[config.mk]
export PLATFORM = ihp-sg13g2
export DESIGN_NAME = ifu_exu_ibuf
export DESIGN_NICKNAME = d
export VERILOG_FILES = /design/src/rtl/ifu_exu_ibuf_pkg.sv /design/src/rtl/ifu_exu_ibuf_rv32_dec.sv /design/src/rtl/ifu_exu_ibuf.sv
export SDC_FILE = /design/constraint.sdc
export NUM_CORES = 1
export LEC_CHECK = 0
export BUFFER_PORTS_ARGS = -buffer_cell sg13g2_buf_2
export CAP_MARGIN = 20
export CORE_MARGIN = 20
export CORE_UTILIZATION = 32
export DETAILED_ROUTE_END_ITERATION = 8
export PLACE_DENSITY_LB_ADDON = 0.08
export SLEW_MARGIN = 40
export SYNTH_ARGS = -nofsm -noshare
export SYNTH_HDL_FRONTEND = slang
export SYNTH_SLANG_ARGS = --single-unit
[constraint.sdc]
create_clock -name clk -period 1.25 [get_ports clk]
set_clock_uncertainty 0.15 [all_clocks]
set_input_delay 0.125 -clock clk [delete_from_list [all_inputs] [get_ports clk]]
set_output_delay 0.125 -clock clk [all_outputs]
set_load 0.01 [all_outputs]
[src/rtl/ifu_exu_ibuf_pkg.sv]
// Shared defines for the IFU/EXU instruction buffer: instruction and PC
// widths, plus the RV32 length encoding in IR[1:0] and a decode helper.
package ifu_exu_ibuf_pkg;

  localparam int         IBUF_XLEN    = 32;
  localparam int         IBUF_PC_SIZE = 32;
  localparam logic [1:0] RV32_OPLEN   = 2'b11;

  // Anything other than 2'b11 in the low two bits is a 16-bit instruction.
  function automatic logic is_rv32(input logic [1:0] op_len);
    return (op_len == RV32_OPLEN);
  endfunction

endpackage

[src/rtl/ifu_exu_ibuf_rv32_dec.sv]
// ibuf_rv32_dec: pure instruction-length pre-decode of IR[1:0].
// Kept standalone so the IFU PC-increment logic can reuse the same decode.
module ibuf_rv32_dec
  import ifu_exu_ibuf_pkg::*;
(
  input  logic [1:0] ir_len_i,
  output logic       rv32_o
);

  assign rv32_o = is_rv32(ir_len_i);

endmodule

[src/rtl/ifu_exu_ibuf.sv]
// ifu_exu_ibuf: {PC, IR} FIFO decoupling fetch from execute stalls.
// First-word-fall-through head, registered-only IFU ready, flush and reset
// both clear the pointers; reset also clears the storage.
// Optional macro IFU_EXU_IBUF_BYPASS_EN: when the buffer is empty the IFU
// input is forwarded combinationally to the EXU (0-cycle latency).
module ifu_exu_ibuf
  import ifu_exu_ibuf_pkg::*;
#(
  parameter  int DEPTH   = 2,
  parameter  int XLEN    = IBUF_XLEN,
  parameter  int PC_SIZE = IBUF_PC_SIZE,
  localparam int PW      = $clog2(DEPTH),
  localparam int CW      = $clog2(DEPTH) + 1
) (
  input  logic               clk,
  input  logic               rst,
  input  logic               ibuf_i_ifu_valid,
  output logic               ibuf_o_ifu_ready,
  input  logic [XLEN-1:0]    ibuf_i_ir,
  input  logic [PC_SIZE-1:0] ibuf_i_pc,
  input  logic               ibuf_i_flush,
  output logic               ibuf_o_exu_valid,
  input  logic               ibuf_i_exu_ready,
  output logic [XLEN-1:0]    ibuf_o_ir,
  output logic [PC_SIZE-1:0] ibuf_o_pc,
  output logic               ibuf_o_rv32,
  output logic [CW-1:0]      ibuf_o_count
);

  localparam logic [CW-1:0] FULL_CNT = CW'(DEPTH);

  logic [XLEN-1:0]    ir_mem_q [DEPTH];
  logic [PC_SIZE-1:0] pc_mem_q [DEPTH];

  logic [PW-1:0] rd_ptr_q, rd_ptr_d;
  logic [PW-1:0] wr_ptr_q, wr_ptr_d;
  logic [CW-1:0] count_q,  count_d;

  logic               empty;
  logic               push;
  logic               pop_fifo;
  logic               wr_en;
  logic               bypass_take;
  logic [XLEN-1:0]    head_ir;
  logic [PC_SIZE-1:0] head_pc;

  assign empty   = (count_q == '0);
  assign head_ir = ir_mem_q[rd_ptr_q];
  assign head_pc = pc_mem_q[rd_ptr_q];

  // Ready depends on registered occupancy only, so a full buffer refuses a
  // push even when the EXU pops in the same cycle.
  assign ibuf_o_ifu_ready = (count_q != FULL_CNT);
  assign push             = ibuf_i_ifu_valid & ibuf_o_ifu_ready;

`ifdef IFU_EXU_IBUF_BYPASS_EN
  logic bypass_act;

  // Forward the IFU input only while empty and not flushing.
  assign bypass_act       = empty & ~ibuf_i_flush;
  assign ibuf_o_exu_valid = bypass_act ? ibuf_i_ifu_valid : ~empty;
  assign ibuf_o_ir        = bypass_act ? ibuf_i_ir : head_ir;
  assign ibuf_o_pc        = bypass_act ? ibuf_i_pc : head_pc;
  // A forwarded instruction that the EXU takes is never written.
  assign bypass_take      = bypass_act & ibuf_i_ifu_valid & ibuf_i_exu_ready;
`else
  assign ibuf_o_exu_valid = ~empty;
  assign ibuf_o_ir        = head_ir;
  assign ibuf_o_pc        = head_pc;
  assign bypass_take      = 1'b0;
`endif

  assign pop_fifo     = ~empty & ibuf_i_exu_ready;
  assign wr_en        = push & ~bypass_take;
  assign ibuf_o_count = count_q;

  ibuf_rv32_dec u_rv32_dec (
    .ir_len_i (ibuf_o_ir[1:0]),
    .rv32_o   (ibuf_o_rv32)
  );

  // Pointer/count next state; flush discards any same-cycle push or pop.
  always_comb begin
    rd_ptr_d = rd_ptr_q;
    wr_ptr_d = wr_ptr_q;
    count_d  = count_q;
    if (ibuf_i_flush) begin
      rd_ptr_d = '0;
      wr_ptr_d = '0;
      count_d  = '0;
    end else begin
      if (wr_en)    wr_ptr_d = wr_ptr_q + 1'b1;
      if (pop_fifo) rd_ptr_d = rd_ptr_q + 1'b1;
      if (wr_en && !pop_fifo)      count_d = count_q + 1'b1;
      else if (!wr_en && pop_fifo) count_d = count_q - 1'b1;
    end
  end

  // Pointer/count registers; reset wins over flush.
  always_ff @(posedge clk) begin
    if (rst) begin
      rd_ptr_q <= '0;
      wr_ptr_q <= '0;
      count_q  <= '0;
    end else begin
      rd_ptr_q <= rd_ptr_d;
      wr_ptr_q <= wr_ptr_d;
      count_q  <= count_d;
    end
  end

  // Entry storage: cleared on reset so empty outputs are never X; written
  // at the tail only, which can never be the live head while not full.
  always_ff @(posedge clk) begin
    if (rst) begin
      for (int i = 0; i < DEPTH; i++) begin
        ir_mem_q[i] <= '0;
        pc_mem_q[i] <= '0;
      end
    end else if (wr_en && !ibuf_i_flush) begin
      ir_mem_q[wr_ptr_q] <= ibuf_i_ir;
      pc_mem_q[wr_ptr_q] <= ibuf_i_pc;
    end
  end

endmodule

==> metrics.md, run 1 <==
| Metric | Value |
|---|---|
| Status | complete, but fails checks |
| Failing checks | max-fanout violations, negative setup slack |
| P_leak | 1.41 uW |
| Metal3 Use GR | 10.0% |
| WHS | 0.166 ns |
| Well-Tap Cells | 0 |
| Initial drt markers | 83 |
| CP max FO | 7 |
| Flop2flop setup slack | 0.10 ns |
| Post-layout util | 45.8% |
| Die Ht | 236 um |
| F_max | 755 MHz |
| Num rows | 51 |
| Yosys top cell by area | dfrbpq_1 |
| Final WS setup | -0.0746 ns |
| VDD IR-drop max | 0.0134 V |
| Routed len/inst | 25.6 um |
| Most frequent cells in the layout | mux2_1 (189), buf_2 (149), tiehi (133), dfrbpq_1 (132), nor2b_1 (128) |
| Htree depth | 5 |
| Worst-margin pin slew | 0.226 ns |
| Global-route wire length before repair | 37.3 mm |
| Fin crit period | 1.32 ns |
| Layout net count | 1009 |
| GRT Util Overall | 5.89% |
| Total CTS buffers | 49 |
| Metal2 Wirelength | 12.7 mm |
| Commonest non-fill, non-tap cell in the layout | mux2_1 |
| Final setup viols | 64 |
| Max_cap viols | 0 |
| Antenna diode count | 0 |
| Yosys cell types | 24 |
| Worst path arrival time | 1.05 ns |
| Grt total ovfl | 0 |
| Worst setup SP type | flop |
| Worst hold path type | input port to flop |
| Metal2 Resource Use GR | 13.9% |
| Pwr Density | 706 nW/um^2 |
| Count of input and output buffers | 137 |
| DR WL Metal3 | 11.4 mm |
| Max-slew violation count | 0 |
| Critical Path End Type | output pin |
| Starting Density | 32.5% |
| CTS Root Cell | buf_8 |
| Worst setup path category | flop to output pin |
| Max-fanout violation count | 1 |
| Final Cycle Share | 106% |
| GRT busiest layer | Metal2 |
| CTS sink count | 133 |
| RSZ-0062 raised after global routing | true |
| Pre-antenna DRT Iters | 6 |
| Share of cells above drive strength 1 | 24.6% |
| Syn Area/Cell | 23.6 sq um |
| Antenna violations before repair | 0 |
| WP data required | 0.98 ns |
| Largest cells by area after synthesis | dfrbpq_1 (53%), mux2_1 (28%), nor2b_1 (9.5%) |
| Synth warnings | 1 |
| GP Congestion | 0.519 |
| Final Hold Fails | 0 |
| Gate Count Post-Synth | 520 |
| Placeable Area | 37700 sq um |
| TritonCTS clock tree | built |
| Slew margin rel. | 91.0% |
| Worst slack, placed | 0.0521 ns |
| Yosys top cell area share | 53.2% |
| Metal4 Use GR | 0% |
| Seq/Total Area, Yosys | 53.2% |
| Die width | 236 um |
| Total power draw | 12200 uW |
| Fin area | 17300 sq um |
| Antenna-violating nets left | 0 |
| Total wire length | 24.1 mm |
| Area grow syn2layout | 40.9% |
| Post-Syn Area | 12200 sq um |
| Clock slew at reported path FFs | 0.03 ns |
| WL Metal4 | 74 um |
| Number of synthesized register bits | 133 |
| Area post-placement | 14300 sq um |
| Pin count of the biggest net entering global routing | 17 |
| I/O pin count | 138 |
| Die area | 55500 sq um |
| DR vias/cell | 4.95 |
| Detailed Place HPWL | 18.3 mm |
| CTS Buffer Depth | 3 |
| Vias in the first global route | 5488 |
| Clock latency on the worst-skew pair | 0.37 ns |
| Routed vias | 4668 |
| Remaining DRCs | 0 |
-- kinds of logic (layout without fill, tap and decap cells) --
kind of cell    Yosys count  count (layout)  share of synthesized area (%)
mux                     193             193                           28.6
buf+inv                  41             332                           6.68
other cells               1             133                         0.0593
xor+xnor                  1               1                          0.119
compound gates            7               7                          0.578
simple gates            144             144                           10.7
flops                   133             133                           53.2
-- final timing paths --
kind,cells after the start,start,to
max,4,flop,ibuf_o_rv32
min,3,ibuf_i_pc[10],pc_mem_q[1][10]
max reg2reg,6,ibuf_o_count[0],ir_mem_q[1][27]
min reg2reg,2,rd_ptr_q,rd_ptr_q
-- registers in the layout, indices dropped and copies added, names as in the netlist, named ones only --
| signal | count |
|---|---|
| ir_mem_q | 64 |
| pc_mem_q | 64 |
| ibuf_o_count | 2 |
| rd_ptr_q | 1 |
| wr_ptr_q | 1 |
-- metrics by stage --
step                TNS [ns]  cells
floorplan                  0    652
global placement           0    812
CTS                    -6.15    937
global route           -8.67    943
detailed placement         0    812
finish                 -3.26    943
-- worst max-delay path: stages, from the launching register on --
cell	delay (ns)
dfrbpq_2	0.22
buf_8	0.11
mux2_1	0.19
and2_1	0.09
buf_2	0.08
-- final cells by class --
type | instances | area, sq um
Sequential cell | 133 | 6520
Clock inverter | 5 | 27.2
Clock buffer | 49 | 1500
Tie cell | 133 | 965
Inverter | 1 | 5.44
Timing Repair Buffer | 277 | 3330
Multi-Input combinational cell | 345 | 4910
Fill cell | 2222 | 20400
-- synth_stat cells (all sizes together) --
| library cell | n |
|---|---|
| inv | 1 |
| buf | 40 |
| nand4 | 2 |
| nand2b | 3 |
| nand3b | 1 |
| nor2 | 4 |
| o21ai | 1 |
| dfrbpq | 133 |
| nor2b | 128 |
| a21o | 2 |
| a21oi | 4 |
| mux2 | 193 |
| xor2 | 1 |
| or2 | 2 |
| nand3 | 2 |
| and2 | 2 |
| tiehi | 1 |
-- metal layers --
metal | vias up | share of wire (%)
Metal2 | 2063 | 53
Metal1 | 2590 | -
Metal5 | - | 0
Metal3 | 15 | 47
Metal4 | 0 | 0.31
-- timing repair --
action,CTS,global route
gates resized for setup,28,5
endpoints found under the setup margin,65,86
hold endpoints to repair,133,0
setup buffers,3,6
pin swaps,0,3
hold buffers,68,0
-- power by group --
part / internal, uW / switching, uW
registers: 5950 / 39.9
logic: 486 / 313
clock network: 3800 / 1590
total: 10200 / 1940
(Power assumes the default switching activity.)
==> run 2, diff against run 1 <==
Settings changed: HOLD_SLACK_MARGIN from default to 0.05, SYNTH_HIERARCHICAL from default to 1.
==> metrics.md, run 2 <==
| Metric | Value |
|---|---|
| Total wire length | 23.8 mm (-1.4%) |
| Sw frac | 15.7% (-0.30 points) |
| Antenna diode count | 0 (unchanged) |
| Number of synthesized register bits | 133 (unchanged) |
| Critical Path End Type | output pin |
| Pin count of the biggest net entering global routing | 17 (unchanged) |
| Detailed Place HPWL | 18.1 mm (-1.3%) |
| Pwr Density | 706 nW/um^2 (about the same) |
| Routed vias | 4641 (-0.58%) |
| Reg-to-Reg Start | ibuf_o_count[0] |
| Die Ht | 236 um (unchanged) |
| Die area | 55500 sq um (unchanged) |
| Remaining DRCs | 0 (unchanged) |
| Worst path arrival time | 1.08 ns (+0.03 ns) |
| CTS sink count | 133 (unchanged) |
| Critical Path, Cell by Cell | buf_8 -> mux2_2 -> and2_1 -> buf_2 |
| Initial drt markers | 104 (+25%) |
| Pre-antenna DRT Iters | 4 (-2) |
| Commonest non-fill, non-tap cell in the layout | mux2_1 |
| Hold Path Stages | 3 (unchanged) |
| Crit path buffers/inverters | 2 (unchanged) |
| Final WS setup | -0.104 ns (-0.0297 ns) |
| Gate Count Post-Synth | 520 (unchanged) |
| Clk pwr share | 44.1% (-0.2 points) |
| Count of input and output buffers | 137 (unchanged) |
| F_max | 738 MHz (-2.2%) |
| Post-layout util | 45.6% (-0.17 points) |
| Most common cell in the netlist | mux2_1 |
| Routed len/inst | 25.3 um (-1.0%) |
| Worst-margin pin slew | 0.175 ns (-0.0506 ns) |
| DR vias/cell | 4.94 (-0.15%) |
| Num rows | 51 (unchanged) |
| Reg-to-Reg End | pc_mem_q[1][28] |
| Htree depth | 5 (unchanged) |
| I/O pin count | 138 (unchanged) |
| Total CTS buffers | 49 (unchanged) |
| Worst slack, placed | 0.0289 ns (-0.0233 ns) |
| Clock latency on the worst-skew pair | 0.37 ns (about the same) |
| Flop pwr share | 49.3% (about the same) |
| Grt total ovfl | 0 (unchanged) |
| Largest cells by area after synthesis | dfrbpq_1 (53%), mux2_1 (28%), nor2b_1 (9.5%) |
| Placeable Area | 37700 sq um (unchanged) |
| CTS Buffer Depth | 3 (unchanged) |
| P_leak | 1.41 uW (+0.42%) |
| Antenna-violating nets left | 0 (unchanged) |
| Yosys cell types | 24 (unchanged) |
| Total power draw | 12100 uW (-0.31%) |
| Slowest stage delay, CP | 0.21 ns (about the same) |
| Worst hold path type | input port to flop |
| Antenna violations before repair | 0 (unchanged) |
| Prevailing post-synth register cell | dfrbpq_1 |
| Failing checks | max-fanout violations, negative setup slack |
| Well-Tap Cells | 0 (unchanged) |
| Worst setup path category | flop to output pin |
| Comb power frac | 6.6% (about the same) |
| Flop2flop setup slack | 0.08 ns (-0.02 ns) |
| Max_cap viols | 0 (unchanged) |
| Switching Power | 1900 uW (-2.2%) |
| CP max FO | 8 (+1) |
| Synth warnings | 4 (+3) |
| RSZ-0062 raised after global routing | true |
| Worst min-delay path endpoint | pc_mem_q[0][4] |
| Starting Density | 32.5% (unchanged) |
| Final Cycle Share | 108% (+2.4 points) |
| Layout net count | 1005 (-0.40%) |
| Most frequent cells in the layout | mux2_1 (188), buf_2 (147), tiehi (133), dfrbpq_1 (132), nor2b_1 (128) |
| P_int | 10200 uW (about the same) |
| Post-Syn Area | 12200 sq um (unchanged) |
| TritonCTS clock tree | built |
| Fin cells | 939 (-0.42%) |
| Cell count after placement | 814 (+0.25%) |
| Final setup viols | 63 (-1.6%) |
| Status | complete, but fails checks |
| CTS Root Cell | buf_8 |
| CP top delay family | flip-flops |
| Filler cells | 2203 (-0.86%) |
| Hold_sp | ibuf_i_pc[4] |
| Yosys top cell by area | dfrbpq_1 |
| CP max-delay cell | dfrbpq_2 |
| Vias in the first global route | 5300 (-3.4%) |
| VDD IR-drop max | 0.0106 V (-21%) |
| WP data required | 0.98 ns (about the same) |
| Yosys top cell area share | 53.2% (unchanged) |
| GP Congestion | 0.510 (-1.7%) |
| Max-fanout violation count | 1 (unchanged) |
| Reg2Reg Depth | 5 (-1) |
| GRT Util Overall | 5.76% (-0.12 points) |
| Die width | 236 um (unchanged) |
| Fin crit period | 1.35 ns (+0.0297 ns) |
| Clock slew at reported path FFs | 0.03 ns (about the same) |
| Syn Area/Cell | 23.6 sq um (unchanged) |
| Worst setup SP type | flop |
| Seq/Total Area, Yosys | 53.2% (unchanged) |
| Slew margin rel. | 93.0% (+2.0 points) |
| Final Hold Fails | 0 (unchanged) |
| Global-route wire length before repair | 36.4 mm (-2.4%) |
| Synth top cells by count | mux2_1 (189), dfrbpq_1 (133), nor2b_1 (128) |
| Area grow syn2layout | 40.3% |
| Share of cells above drive strength 1 | 24.9% (+0.32 points) |
| Max-slew violation count | 0 (unchanged) |
==> run 2: cell counts after synthesis <==
Identical to the previous run, type by type.
==> run 2: worst max path at each step <==
stage,cells past startpoint,endpoint,from,slack (ns)
after CTS,4,ibuf_o_pc[2],flop,-0.15
after detailed placement,6,ir_mem_q[1][26],rst,0.03
after global routing,4,ibuf_o_rv32,flop,-0.18
final,4,ibuf_o_rv32,flop,-0.10
after floorplan,6,pc_mem_q[0][0],ibuf_o_count[0],0.06
after global placement,6,pc_mem_q[1][29],rst,0.04
==> run 2: cell type report <==
class | instances | area [sq um] | area share, %
Timing Repair Buffer | 273 | 3260 | 19.0
Multi-Input combinational cell | 345 | 4910 | 28.6
Clock buffer | 49 | 1500 | 8.75
Tie cell | 133 | 965 | 5.62
Clock inverter | 5 | 27.2 | 0.158
Sequential cell | 133 | 6520 | 37.9
Inverter | 1 | 5.44 | 0.0317
==> run 2: metal layers <==
layer | track usage, % | vias up | wire length (um)
Metal3 | 9.43 | 2 | 10800
Metal4 | 0 | 0 | 36
Metal5 | 0 | - | 0
Metal2 | 14.1 | 2048 | 13000
Metal1 | - | 2591 | -
==> run 2: power groups by stage <==
| stage | combinational [uW] | clock [uW] | sequential (uW) |
|---|---|---|---|
| 5_1_grt | 875 | 5690 | 6000 |
| 3_3_place_gp | 664 | 0 | 6030 |
| 6_report | 803 | 5350 | 5990 |
| 2_1_floorplan | 426 | 0 | 6020 |
| 4_1_cts | 812 | 5460 | 5990 |
| 3_5_place_dp | 666 | 0 | 6030 |
==> run 2: worst register-to-register path, stage by stage, from the launching register on <==
cell and delay (ns):
dfrbpq_1 0.18, nand2b_2 0.11, nand4_1 0.16, buf_4 0.16, buf_2 0.14, mux2_1 0.15
==> run 2: kinds of logic after synthesis <==
family | after synthesis | synth area share, %
muxes | 193 | 28.6
AOI/OAI and AO/OA | 7 | 0.578
DFF | 133 | 53.2
and+or+nand+nor | 144 | 10.7
other | 1 | 0.0593
xor gates and xnor gates | 1 | 0.119
buffers and inverters | 41 | 6.68
==> run 2: through the flow <==
stage,TNS (ns),hold slack [ns],instance area (sq um)
6_report,-3.98,0.174,17200
5_1_grt,-9.31,0.142,17200
2_1_floorplan,0,0.106,13200
3_3_place_gp,0,0.177,14300
3_5_place_dp,0,0.180,14300
4_1_cts,-7.27,0.136,17100
==> run 2: what timing repair did <==
item | CTS | global route
resized for setup | 23 | 5
endpoints found under the hold margin | 133 | 0
hold buffers | 68 | 0
setup endpoints to repair | 65 | 116
pin swaps | 0 | 1
setup buffers | 0 | 3
gates cloned | 0 | 0
